File: src/rtl/uart_loader_pkg.sv
// Shared types and constants for the UART boot loader.
// The CSUM state exists only when UART_LOADER_CSUM_EN is defined.
package uart_loader_pkg;

    typedef enum logic [2:0] {
        ST_IDLE,
        ST_LEN,
        ST_DATA,
`ifdef UART_LOADER_CSUM_EN
        ST_CSUM,
`endif
        ST_DONE,
        ST_ERR
    } loader_state_t;

    localparam int unsigned WORD_BYTES = 4;
    localparam int unsigned LEN_BYTES  = 4;

endpackage

File: src/rtl/uart_byte_packer.sv
// Packs a byte stream into 32-bit little-endian words; word/word_valid are
// combinational on the completing byte so the owner can register them.
module uart_byte_packer
    import uart_loader_pkg::*;
(
    input  logic        clk,
    input  logic        rstn,
    input  logic        clear,
    input  logic        byte_valid,
    input  logic [7:0]  byte_in,
    output logic [31:0] word,
    output logic        word_valid
);

    logic [1:0]  cnt;
    logic [31:0] sreg;

    always_ff @(posedge clk or negedge rstn) begin
        if (!rstn) begin
            cnt  <= '0;
            sreg <= '0;
        end else if (clear) begin
            cnt  <= '0;
        end else if (byte_valid) begin
            sreg <= {byte_in, sreg[31:8]};
            cnt  <= cnt + 2'd1;
        end
    end

    // The first byte received ends up in bits [7:0] once four have shifted in.
    assign word       = {byte_in, sreg[31:8]};
    assign word_valid = byte_valid && !clear && (cnt == 2'(WORD_BYTES - 1));

endmodule

File: src/rtl/uart_loader.sv
// Boot loader: length header then LE payload words written to BRAM.
// Define UART_LOADER_CSUM_EN to require a trailing 8-bit additive checksum byte.
module uart_loader
    import uart_loader_pkg::*;
#(
    parameter int unsigned ADDR_W    = 14,
    parameter int unsigned BASE_ADDR = 0
) (
    input  logic              clk,
    input  logic              rstn,
    input  logic [7:0]        rx_data,
    input  logic              rx_ready,
    input  logic              rx_ferr,
    input  logic              start,
    output logic              wr_en,
    output logic [ADDR_W-1:0] wr_addr,
    output logic [31:0]       wr_data,
    output logic              busy,
    output logic              done,
    output logic              err,
    output logic [31:0]       words_left
);

    localparam logic [32:0] CAPACITY = 33'd1 << ADDR_W;

    loader_state_t     state;
    logic [ADDR_W-1:0] addr;
    logic              active;
    logic              byte_ok;
    logic [31:0]       word;
    logic              word_valid;
`ifdef UART_LOADER_CSUM_EN
    logic [7:0]        sum;
`endif

    assign active  = (state == ST_LEN) || (state == ST_DATA);
    assign byte_ok = rx_ready && !rx_ferr && active;

    uart_byte_packer u_packer (
        .clk        (clk),
        .rstn       (rstn),
        .clear      (!active),
        .byte_valid (byte_ok),
        .byte_in    (rx_data),
        .word       (word),
        .word_valid (word_valid)
    );

    always_ff @(posedge clk or negedge rstn) begin
        if (!rstn) begin
            state      <= ST_IDLE;
            addr       <= '0;
            wr_en      <= 1'b0;
            wr_addr    <= '0;
            wr_data    <= '0;
            busy       <= 1'b0;
            done       <= 1'b0;
            err        <= 1'b0;
            words_left <= '0;
`ifdef UART_LOADER_CSUM_EN
            sum        <= '0;
`endif
        end else begin
            wr_en <= 1'b0;
`ifdef UART_LOADER_CSUM_EN
            if (byte_ok)
                sum <= sum + rx_data;
`endif
            case (state)
                ST_IDLE, ST_DONE, ST_ERR: begin
                    if (start) begin
                        state <= ST_LEN;
                        busy  <= 1'b1;
                        done  <= 1'b0;
                        err   <= 1'b0;
`ifdef UART_LOADER_CSUM_EN
                        sum   <= '0;
`endif
                    end
                end
                ST_LEN: begin
                    if (rx_ready && rx_ferr) begin
                        state <= ST_ERR;
                        busy  <= 1'b0;
                        err   <= 1'b1;
                    end else if (word_valid) begin
                        if ({1'b0, word} > CAPACITY) begin
                            state <= ST_ERR;
                            busy  <= 1'b0;
                            err   <= 1'b1;
                        end else if (word == '0) begin
                            words_left <= '0;
`ifdef UART_LOADER_CSUM_EN
                            state <= ST_CSUM;
`else
                            state <= ST_DONE;
                            busy  <= 1'b0;
                            done  <= 1'b1;
`endif
                        end else begin
                            words_left <= word;
                            addr       <= ADDR_W'(BASE_ADDR);
                            state      <= ST_DATA;
                        end
                    end
                end
                ST_DATA: begin
                    if (rx_ready && rx_ferr) begin
                        state <= ST_ERR;
                        busy  <= 1'b0;
                        err   <= 1'b1;
                    end else if (word_valid) begin
                        wr_en      <= 1'b1;
                        wr_addr    <= addr;
                        wr_data    <= word;
                        addr       <= addr + 1'b1;
                        words_left <= words_left - 32'd1;
                        if (words_left == 32'd1) begin
`ifdef UART_LOADER_CSUM_EN
                            state <= ST_CSUM;
`else
                            state <= ST_DONE;
                            busy  <= 1'b0;
                            done  <= 1'b1;
`endif
                        end
                    end
                end
`ifdef UART_LOADER_CSUM_EN
                ST_CSUM: begin
                    if (rx_ready) begin
                        busy <= 1'b0;
                        if (!rx_ferr && rx_data == sum) begin
                            state <= ST_DONE;
                            done  <= 1'b1;
                        end else begin
                            state <= ST_ERR;
                            err   <= 1'b1;
                        end
                    end
                end
`endif
                default: begin
                    state <= ST_IDLE;
                    busy  <= 1'b0;
                end
            endcase
        end
    end

endmodule
File: config.mk
export PLATFORM = asap7
export DESIGN_NAME = uart_loader
export DESIGN_NICKNAME = d
export VERILOG_FILES = /design/src/rtl/uart_loader_pkg.sv /design/src/rtl/uart_byte_packer.sv /design/src/rtl/uart_loader.sv
export SDC_FILE = /design/constraint.sdc
export NUM_CORES = 1
export LEC_CHECK = 0
export BUFFER_PORTS_ARGS = -buffer_cell BUFx2_ASAP7_75t_R
export CAP_MARGIN = 20
export CORE_MARGIN = 1
export CORE_UTILIZATION = 53
export CORNER = BC
export CTS_CLUSTER_DIAMETER = 25
export DETAILED_ROUTE_END_ITERATION = 8
export PLACE_DENSITY = 0.89
export SLEW_MARGIN = 20
export SYNTH_ARGS = -nofsm -noshare
export SYNTH_HDL_FRONTEND = slang
export SYNTH_SLANG_ARGS = --single-unit
File: constraint.sdc
# times in ps, capacitances in fF
create_clock -name clk -period 220 [get_ports clk]
set_input_delay 44 -clock clk [delete_from_list [all_inputs] [get_ports clk]]
set_output_delay 44 -clock clk [all_outputs]
set_load 5 [all_outputs]
==> summary.txt, run 1 <==
Logic synthesis
  • Synthesized flop and latch total: roughly 130
  • Simple logic cell fraction of the synthesized area: 19.9%
  • Post-Syn Area: between 90 and 100 um^2
  • Adder-cell area share of the yosys netlist: 0%
  • Post-synthesis async set-or-reset flop share: 100%
  • Post-synth top flop: DFFASRHQNx1
  • Largest family of logic cells by synthesized area: compound AO/OA/AOI/OAI gates
  • Post-Syn Instances: between 700 and 800
  • Sequential area share after synthesis: 47.6%
  • XOR/XNOR share of the synthesized area: less than 1%
  • Yosys warnings: 1
  • Post-synth cell types: 36
  • Compound-Gate Fraction of Synth Area: 23.3%
  • Avg Inst Size Synth: around 0.14 um^2

Place
  • HPWL Detailed: ~1700 um
  • IO Port Bufs: between 90 and 100
  • Dpl ws: -16.8 ps
  • Placed Cells: ~1100
  • Gpl congestion: approximately 0.61

Route
  • Routed via count: slightly below 8000
  • DRT Wirelength: about 2300 um
  • Pre-Repair DR Iteration Count: 4
  • ANT nets after route: 0
  • DRC: 0
  • DR WL/cell: between 2 and 2.5 um
  • Initial DRC Count: just over 300
  • Vias per inst: roughly 7

Critical path
  • Crit Path Max Fanout: 3
  • Setup Crit Path Kind: flip-flop to flip-flop
  • Slowest CP cell: DFFASRHQNx1
  • R2R Path End: busy$_DFFE_PN0P_
  • R2r worst-path depth: 6
  • Crit-path cells: AND4x1 -> AND5x1 -> AND5x1 -> AND5x1 -> OA22x2 -> OA211x2
  • Endpoint type of the worst setup path: flip-flop
  • CP Launch Type: flip-flop
  • R2r setup slk: -0.2 ps
  • RR Startpoint: words_left[3]$_DFFE_PN0P_
  • Arrival time worst endpoint: around 270 ps
  • CP max stage delay: 48 ps
  • Data required, critical path: around 270 ps
  • Crit-path most repeated cell: AND5x1

GRT
  • Vias in the first global route: 7100
  • Total GRT Usage: a little under an eighth
  • Largest net degree at the start of global routing: 37
  • Grt ovf: 0
  • First-pass GRT wire length: 3560 um

Timing
  • Min Tclk post-route: around 220 ps
  • Max Slew Vio Count: 0
  • # setup viols final: 1
  • Slew of the pin with the lowest slew margin: 106 ps
  • Slew headroom: between 60% and 70%
  • Skew final: approximately 5 ps
  • Final Hold Vio Count: 0
  • RSZ-0062 raised after global routing: yes
  • Setup ws final: -0.224 ps
  • Final Cycle Share: 100%
  • Max Fclk: ~4500 MHz

Clock network
  • Clock slew at reported path FFs: 12 ps
  • CTS sink count: 125
  • Maximum level of the CTS H-tree: 4
  • Maximum root-to-sink buffer count: 2
  • Root buffer cell: BUFx4
  • Clock Latency Late Sink: between 60 and 70 ps
  • CTS Buf Count: 17
  • CTS tree: done

Floorplan
  • Core Area: 184 um^2
  • # rows: 50
  • Die area: approximately 250 um^2
  • Die Y: 15.7 um
  • Die extent in x: roughly 16 um
  • I/O Pins: 95
  • Starting Density: between 50% and 60%

Power
  • Leakage: 75.9 nW
  • Power per cell area: around 25000 mW/mm^2
  • Worst vdd ir: 0.0100 V

Finish
  • Filler cell count: between 800 and 900
  • Most frequent cells in the layout: 125 x DFFASRHQNx1, 125 x TIEHIx1, 116 x INVx1
  • Register Area: between 40 and 50 um^2
  • Area grow syn2layout: 28.2%
  • ANT cells: 0
  • Area of the multi-input gates: around 44 um^2
  • Non-Filler Instances: ~1100
  • Share of layout cells above drive strength 1: about a third
  • Final Util: between 60% and 70%
  • Layout net count: 1028

Job
  • Max_cap viols: 0

Run status
  • Failing checks: setup timing
  • Status: finished with violations

Hold path
  • HP Class: primary input to asynchronous set/reset pin
per-layer routing:
layer | global-route usage (%) | routed length (um)
M2 | 27.0 | 743
M3 | 22.0 | 1120
M4 | 3.30 | 335
M5 | 3.63 | 83
M6 | 0 | 0
M7 | 0 | 0
worst max-delay path, delay by kind of cell, from the launching register on:
kind | cells | cell delay [ps]
AOI/OAI and AO/OA | 2 | 37
and+or+nand+nor | 4 | 119
DFF | 1 | 48
Yosys cell counts, types with 11 or more instances:
library cell | number | area, um^2
OA21x2 | 51 | 5.21
AO32x1 | 13 | 1.52
INVx1 | 117 | 5.12
OR3x1 | 11 | 0.962
OAI21x1 | 22 | 2.57
AND2x2 | 29 | 2.54
DFFASRHQNx1 | 125 | 47.4
AO21x1 | 64 | 5.60
BUFx2 | 29 | 2.11
NOR2x1 | 16 | 1.40
AOI21x1 | 27 | 3.15
NAND2x1 | 55 | 4.81
AND3x1 | 51 | 4.46
AND4x1 | 23 | 2.35
where the power goes:
part	internal (mW)	switching (mW)
logic	0.608	0.734
registers	0.865	0.110
clock network	0.504	0.387
total	1.98	1.23
per-stage QoR:
| stage | setup TNS (ps) | cell area (um^2) | hold slack, ps | total power [mW] |
|---|---|---|---|---|
| 2_1_floorplan | -34.2 | 105 | 27.1 | 1.94 |
| 3_3_place_gp | -117 | 122 | 39.2 | 2.28 |
| 3_5_place_dp | -164 | 122 | 39.4 | 2.30 |
| 4_1_cts | -2.28 | 127 | 2.40 | 3.19 |
| 5_1_grt | -85.3 | 128 | 0.604 | 3.30 |
| 6_report | -0.224 | 128 | 3.23 | 3.21 |
cell families (layout without fill, tap and decap cells):
| logic type | count (synthesis) | after routing |
|---|---|---|
| compound gates | 213 | 213 |
| xor+xnor | 2 | 2 |
| buf+inv | 156 | 354 |
| flops | 125 | 125 |
| other cells | 1 | 125 |
| simple gates | 209 | 209 |
how the worst max path moves through the flow:
stage                                  startpoint                   endpoint  slack [ps]
global route                 state[1]$_DFFE_PN0P_    wr_data[22]$_DFFE_PN0P_          -6
floorplan           u_packer.sreg[23]$_DFFE_PN0P_  words_left[2]$_DFFE_PN0P_          -6
global placement                       rx_data[0]        addr[9]$_DFFE_PN0P_         -13
finish                  words_left[3]$_DFFE_PN0P_           busy$_DFFE_PN0P_        -0.2
CTS                          state[1]$_DFFE_PN0P_           busy$_DFFE_PN0P_          -2
detailed placement                     rx_data[0]        addr[9]$_DFFE_PN0P_         -17
registers in the layout, summed over array words and instances (netlist names):
register	count
u_packer.cnt	2
u_packer.sreg	24
words_left	32
wr_en	1
wr_addr	14
state	3
wr_data	32
err	1
busy	1
done	1
addr	14
cell type report:
cell class | count | area share, %
Sequential cell | 125 | 37.1
Clock inverter | 12 | 0.983
Timing Repair inverter | 1 | 0.0343
Tie cell | 125 | 4.29
Timing Repair Buffer | 204 | 13.9
Clock buffer | 20 | 2.94
Inverter | 117 | 4.05
Tap cell | 100 | 2.29
Multi-Input combinational cell | 424 | 34.4
what timing repair did:
item,in CTS,in global routing
hold endpoints to repair,32,0
setup buffers,1,5
cloned,0,1
pin swaps,0,6
hold buffers,1,0
resized for setup,4,4
setup endpoints to repair,9,29
(Power assumes the default switching activity.)
==> run 2: changes to the inputs <==
--- a/config.mk
+++ b/config.mk
@@ -12,6 +12,7 @@
 export CORNER = BC
 export CTS_CLUSTER_DIAMETER = 25
 export DETAILED_ROUTE_END_ITERATION = 8
+export MAX_ROUTING_LAYER = M5
 export PLACE_DENSITY = 0.89
 export SLEW_MARGIN = 20
 export SYNTH_ARGS = -nofsm -noshare
==> summary.txt, run 2 (synthesized netlist as in run 1, its figures left out) <==
Floorplan
  • Core Area: about 180 um^2
  • I/O Pins: 95
  • Die extent in x: about 16 um
  • Die area: between 200 and 250 um^2
  • Starting Density: 54.0%
  • Die Y: 15.7 um
  • # rows: 50

Route
  • Wl on M2: approximately 760 um
  • ANT nets after route: 0
  • Pre-Repair DR Iteration Count: 4
  • DRC: 0
  • DRT Wirelength: around 2300 um
  • M4 wire len: between 300 and 400 um
  • Initial DRC Count: approximately 300
  • Vias per inst: 7.14
  • Routed via count: a little over 8000
  • DR WL/cell: 2.05 um
  • Top Metal Used: M5
  • M3 WL: ~1100 um

Power
  • Psw: 1.20 mW
  • Clock power frac: 28.6%
  • Power per cell area: around 25000 mW/mm^2
  • Leakage: ~77 nW
  • Combinational share of power: between 40% and 50%
  • Sw Ratio: 36.8%
  • Overall Power: approximately 3.2 mW
  • Worst vdd ir: roughly 0.0086 V
  • Flop pwr share: a little under a third
  • Pint: a little over 2 mW

Hold path
  • HP Class: primary input to asynchronous set/reset pin

Timing
  • Skew final: 3.92 ps
  • Slew headroom: between 60% and 70%
  • Final Cycle Share: between 90% and 100%
  • Final Hold Vio Count: 0
  • RSZ-0062 raised after global routing: yes
  • Min Tclk post-route: between 200 and 250 ps
  • # setup viols final: 0
  • Max Fclk: around 4600 MHz
  • Slew of the pin with the lowest slew margin: roughly 110 ps
  • Max Slew Vio Count: 0

GRT
  • First-pass GRT wire length: 3540 um
  • Grt ovf: 0
  • Total GRT Usage: between 10% and 20%
  • Vias in the first global route: 6880
  • Largest net degree at the start of global routing: 39

Clock network
  • CTS tree: done
  • CTS sink count: approximately 130
  • CTS Buf Count: 17
  • Clock Latency Late Sink: roughly 62 ps
  • Maximum level of the CTS H-tree: 4
  • Root buffer cell: BUFx4
  • Clock slew at reported path FFs: ~11 ps
  • Maximum root-to-sink buffer count: 2

Finish
  • Largest regs: words_left x32, wr_data x32, u_packer.sreg x24
  • Filler cell count: between 800 and 900
  • Share of layout cells above drive strength 1: 33.7%
  • Layout net count: slightly above 1000
  • Most frequent cells in the layout: 125 x DFFASRHQNx1, 125 x TIEHIx1, 116 x INVx1
  • Fin area: between 100 and 150 um^2
  • ANT cells: 0
  • Non-Filler Instances: 1132
  • Area grow syn2layout: 29.1%

Job
  • Max_cap viols: 0

Place
  • Post-DP Area: 121 um^2
  • Placed Cells: 1088
  • IO Port Bufs: 94
  • Gpl congestion: 0.675
  • HPWL Detailed: about 1700 um

Critical path
  • Setup Crit Path Kind: flip-flop to flip-flop
  • Arrival time worst endpoint: approximately 260 ps
  • R2r worst-path depth: 7
  • CP Launch Type: flip-flop
  • Endpoint type of the worst setup path: flip-flop
  • RR Startpoint: u_packer.sreg[25]$_DFFE_PN0P_
  • Data required, critical path: between 200 and 300 ps
  • R2R Path End: addr[5]$_DFFE_PN0P_
  • Crit Path Max Fanout: 4
  • R2r setup slk: around 0.76 ps

Run status
  • Status: completed
## run 2: cell count changes in the layout (fill, tap and decap cells not counted), moves of 2 or more
cell | before | now
BUFx12f | 0 | 3
BUFx3 | 88 | 95
BUFx2 | 96 | 100
BUFx12 | 1 | 3
INVx3 | 6 | 3
INVx5 | 3 | 0
BUFx6f | 21 | 15
## run 2: worst max-delay path by stage
stage	start	depth (start not counted)	slack, ps	to
2_1_floorplan	u_packer.sreg[23]$_DFFE_PN0P_	9	-6	words_left[2]$_DFFE_PN0P_
3_3_place_gp	rx_data[0]	7	-13	addr[9]$_DFFE_PN0P_
3_5_place_dp	rx_data[0]	7	-16	addr[9]$_DFFE_PN0P_
4_1_cts	state[1]$_DFFE_PN0P_	7	0.8	addr[5]$_DFFE_PN0P_
5_1_grt	u_packer.sreg[31]$_DFFE_PN0P_	8	-5	addr[7]$_DFFE_PN0P_
6_report	u_packer.sreg[25]$_DFFE_PN0P_	7	0.8	addr[5]$_DFFE_PN0P_
## run 2: what timing repair did
action	in CTS	in global routing
setup buffers	3	7
hold buffers	1	0
endpoints found under the hold margin	15	0
gates cloned	0	2
resized for setup	5	10
endpoints found under the setup margin	24	38
pin swaps	3	13
## run 2: stage by stage
| stage | worst slack [ps] | hold slack (ps) | TNS (ps) | util, % |
|---|---|---|---|---|
| 3_5_place_dp | -15.7 | 39.4 | -146 | 65.8 |
| 3_3_place_gp | -12.9 | 39.3 | -116 | 65.8 |
| 5_1_grt | -5.44 | 7.33 | -23.2 | 69.6 |
| 2_1_floorplan | -5.78 | 27.1 | -34.2 | - |
| 4_1_cts | 0.799 | 8.74 | 0 | 68.8 |
| 6_report | 0.757 | 6.68 | 0 | 69.6 |
## run 2: critical path, cell delays in order, from the launching register on
cell	delay, ps
DFFASRHQNx1	48
AND4x1	26
AND5x2	28
AND2x2	17
AND5x2	36
BUFx6f	17
OA21x2	15
OA22x2	16
## run 2: final cells by class
class                           count  area, um^2  area share (%)
Tie cell                          125        5.47            4.26
Clock buffer                       27        4.68            3.64
Inverter                          117        5.16            4.02
Sequential cell                   125        47.4            36.9
Timing Repair inverter              1      0.0437          0.0341
Clock inverter                      4       0.321           0.250
Multi-Input combinational cell    425        44.2            34.4
Tap cell                          100        2.92            2.27
Timing Repair Buffer              208        18.3            14.2
## run 2: metal layers
metal	GRT usage, %	vias up
M1	-	2912
M7	-	-
M6	-	0
M3	21.9	771
M5	2.87	0
M2	28.0	4298
M4	2.57	97
## run 2: power groups by stage
stage	clock, mW	sequential [mW]	combinational [mW]
6_report	0.930	0.974	1.34
5_1_grt	0.961	0.981	1.39
4_1_cts	0.931	0.974	1.31
3_5_place_dp	0	0.989	1.29
3_3_place_gp	0	0.986	1.28
2_1_floorplan	0	1.02	0.924
==> run 3: changes to the inputs <==
--- a/config.mk
+++ b/config.mk
@@ -12,8 +12,8 @@
 export CORNER = BC
 export CTS_CLUSTER_DIAMETER = 25
 export DETAILED_ROUTE_END_ITERATION = 8
-export MAX_ROUTING_LAYER = M5
 export PLACE_DENSITY = 0.89
+export SKIP_LAST_GASP = 1
 export SLEW_MARGIN = 20
 export SYNTH_ARGS = -nofsm -noshare
 export SYNTH_HDL_FRONTEND = slang
==> constraint.sdc (replaced) <==
# times in ps, capacitances in fF
create_clock -name clk -period 220 [get_ports clk]
set_input_delay 44 -clock clk [delete_from_list [all_inputs] [get_ports clk]]
set_output_delay 44 -clock clk [all_outputs]
set_load 2 [all_outputs]
==> summary.txt, run 3 (synthesized netlist as in run 1, its figures left out) <==
Run status
  • Status: finished with violations
  • Failing checks: hold timing, setup timing

Finish
  • Largest regs: words_left x32, wr_data x32, u_packer.sreg x24
  • Layout net count: between 1000 and 1500
  • Area of the multi-input gates: around 44 um^2
  • Register Area: about 47 um^2
  • Area grow syn2layout: 28.5%
  • Non-Filler Instances: ~1100
  • ANT cells: 0
  • Share of layout cells above drive strength 1: about a third
  • Filler cell count: ~840
  • Most frequent cells in the layout: 125 x DFFASRHQNx1, 125 x TIEHIx1, 116 x INVx1

Timing
  • Max Fclk: roughly 4500 MHz
  • Setup ws final: -1.14 ps
  • Final Cycle Share: 101%
  • Slew headroom: 70.7%
  • Min Tclk post-route: 221 ps
  • Setup TNS: -4.16 ps
  • Hold_ws: -0.877 ps
  • Skew final: between 3 and 4 ps
  • # setup viols final: 7
  • RSZ-0062 raised after global routing: yes
  • Final Hold Vio Count: 2
  • Max Slew Vio Count: 0
  • Slew of the pin with the lowest slew margin: around 94 ps

Clock network
  • Root buffer cell: BUFx4
  • CTS sink count: 125
  • Clock Latency Late Sink: around 62 ps
  • CTS tree: done
  • CTS Buf Count: 17
  • Clock slew at reported path FFs: 12 ps
  • Maximum level of the CTS H-tree: 4
  • Maximum root-to-sink buffer count: 2

Critical path
  • R2R Path End: addr[5]$_DFFE_PN0P_
  • Arrival time worst endpoint: approximately 270 ps
  • R2r setup slk: -1 ps
  • Data required, critical path: 268 ps
  • Crit-path cells: AND4x1 -> AND4x2 -> OR2x2 -> AND5x2 -> BUFx6f -> OA21x2 -> OA22x2
  • Setup Crit Path Kind: flip-flop to flip-flop
  • Buffers plus inverters on the worst setup path: 1
  • CP delay by family, top: simple AND/OR/NAND/NOR gates
  • R2r worst-path depth: 7
  • Endpoint type of the worst setup path: flip-flop
  • Worst path depth: 7
  • Setup crit end: addr[5]$_DFFE_PN0P_
  • RR Startpoint: u_packer.sreg[8]$_DFFE_PN0P_
  • Crit Path Max Fanout: 4
  • CP startpoint: u_packer.sreg[8]$_DFFE_PN0P_
  • CP max stage delay: ~47 ps
  • CP Launch Type: flip-flop
  • Slowest CP cell: DFFASRHQNx1

Route
  • Wl on M2: between 700 and 800 um
  • DRC: 0
  • Pre-Repair DR Iteration Count: 4
  • Routed via count: 8165
  • Initial DRC Count: 220
  • DR WL/cell: roughly 2.1 um
  • DRT Wirelength: between 2000 and 2500 um
  • M3 WL: 1170 um
  • ANT nets after route: 0
  • Vias per inst: roughly 7.2
  • M4 wire len: around 350 um

GRT
  • First-pass GRT wire length: between 3000 and 4000 um
  • Total GRT Usage: a little under an eighth
  • Grt ovf: 0
  • Vias in the first global route: between 7000 and 8000
  • Largest net degree at the start of global routing: 38

Floorplan
  • Die area: ~250 um^2
  • Die Y: approximately 16 um
  • Starting Density: 54.0%
  • # rows: 50
  • I/O Pins: 95
  • Die extent in x: approximately 16 um
  • Core Area: around 180 um^2

Place
  • Gpl congestion: approximately 0.62
  • HPWL Detailed: about 1700 um
  • Placed Cells: between 1000 and 1500
  • Dpl ws: -16.5 ps
  • IO Port Bufs: 94

Power
  • Power per cell area: 24900 mW/mm^2
  • Leakage: approximately 76 nW
  • Worst vdd ir: 0.00956 V
  • Overall Power: around 3.2 mW

Hold path
  • HP Class: primary input to asynchronous set/reset pin

Job
  • Max_cap viols: 0
==> run 3: cell count changes in the layout (fill, tap and decap cells not counted), sizes merged <==
cell,before,now
CKINVDC,0,1
BUF,235,227
INV,122,127
NOR2,17,16
==> run 3: stage by stage <==
stage	util (%)	instance area, um^2
after global routing	69.3	128
after floorplan	-	105
after CTS	68.8	127
after global placement	65.6	121
final	69.3	128
after detailed placement	65.6	121
==> run 3: metal layers <==
metal  global-route usage, %  vias to the layer above  share of wire, %
M4                      2.81                      101                15
M2                      28.0                     4363                32
M5                      3.03                        3               3.2
M1                         -                     2904                 -
M6                     0.207                        0              0.17
M7                         0                        -                 0
M3                      22.8                      794                49
==> run 3: worst min-delay path by stage <==
| stage | start | to | slack [ps] | cells past startpoint |
|---|---|---|---|---|
| 6_report | rstn | words_left[13]$_DFFE_PN0P_ | -0.9 | 2 |
| 5_1_grt | rstn | words_left[13]$_DFFE_PN0P_ | 0.09 | 2 |
| 4_1_cts | rstn | words_left[13]$_DFFE_PN0P_ | 2 | 2 |
| 3_5_place_dp | wr_addr[10]$_DFFE_PN0P_ | wr_addr[10]$_DFFE_PN0P_ | 40 | 1 |
| 3_3_place_gp | wr_addr[11]$_DFFE_PN0P_ | wr_addr[11]$_DFFE_PN0P_ | 39 | 1 |
| 2_1_floorplan | rstn | addr[0]$_DFFE_PN0P_ | 27 | 0 |
==> run 3: cell type report <==
class | instances | share of cell area, %
sequential | 125 | 37.1
multi-input combinational | 424 | 34.4
timing repair buffer | 206 | 13.8
tie | 125 | 4.28
inverter | 117 | 4.03
clock buffer | 21 | 3.19
tap | 100 | 2.28
clock inverter | 11 | 0.935
==> run 3: what timing repair did <==
| item | CTS | global route |
|---|---|---|
| pin swaps | 4 | 11 |
| hold buffers | 2 | 0 |
| setup buffers | 5 | 6 |
| setup endpoints to repair | 8 | 43 |
| hold endpoints to repair | 31 | 0 |
| gates resized for setup | 2 | 7 |
==> run 3: where the power goes <==
part	internal, mW	total, mW	switching, mW
Combinational	0.596	1.27	0.676
Sequential	0.865	0.983	0.118
Clock	0.547	0.935	0.387
Total	2.01	3.19	1.18
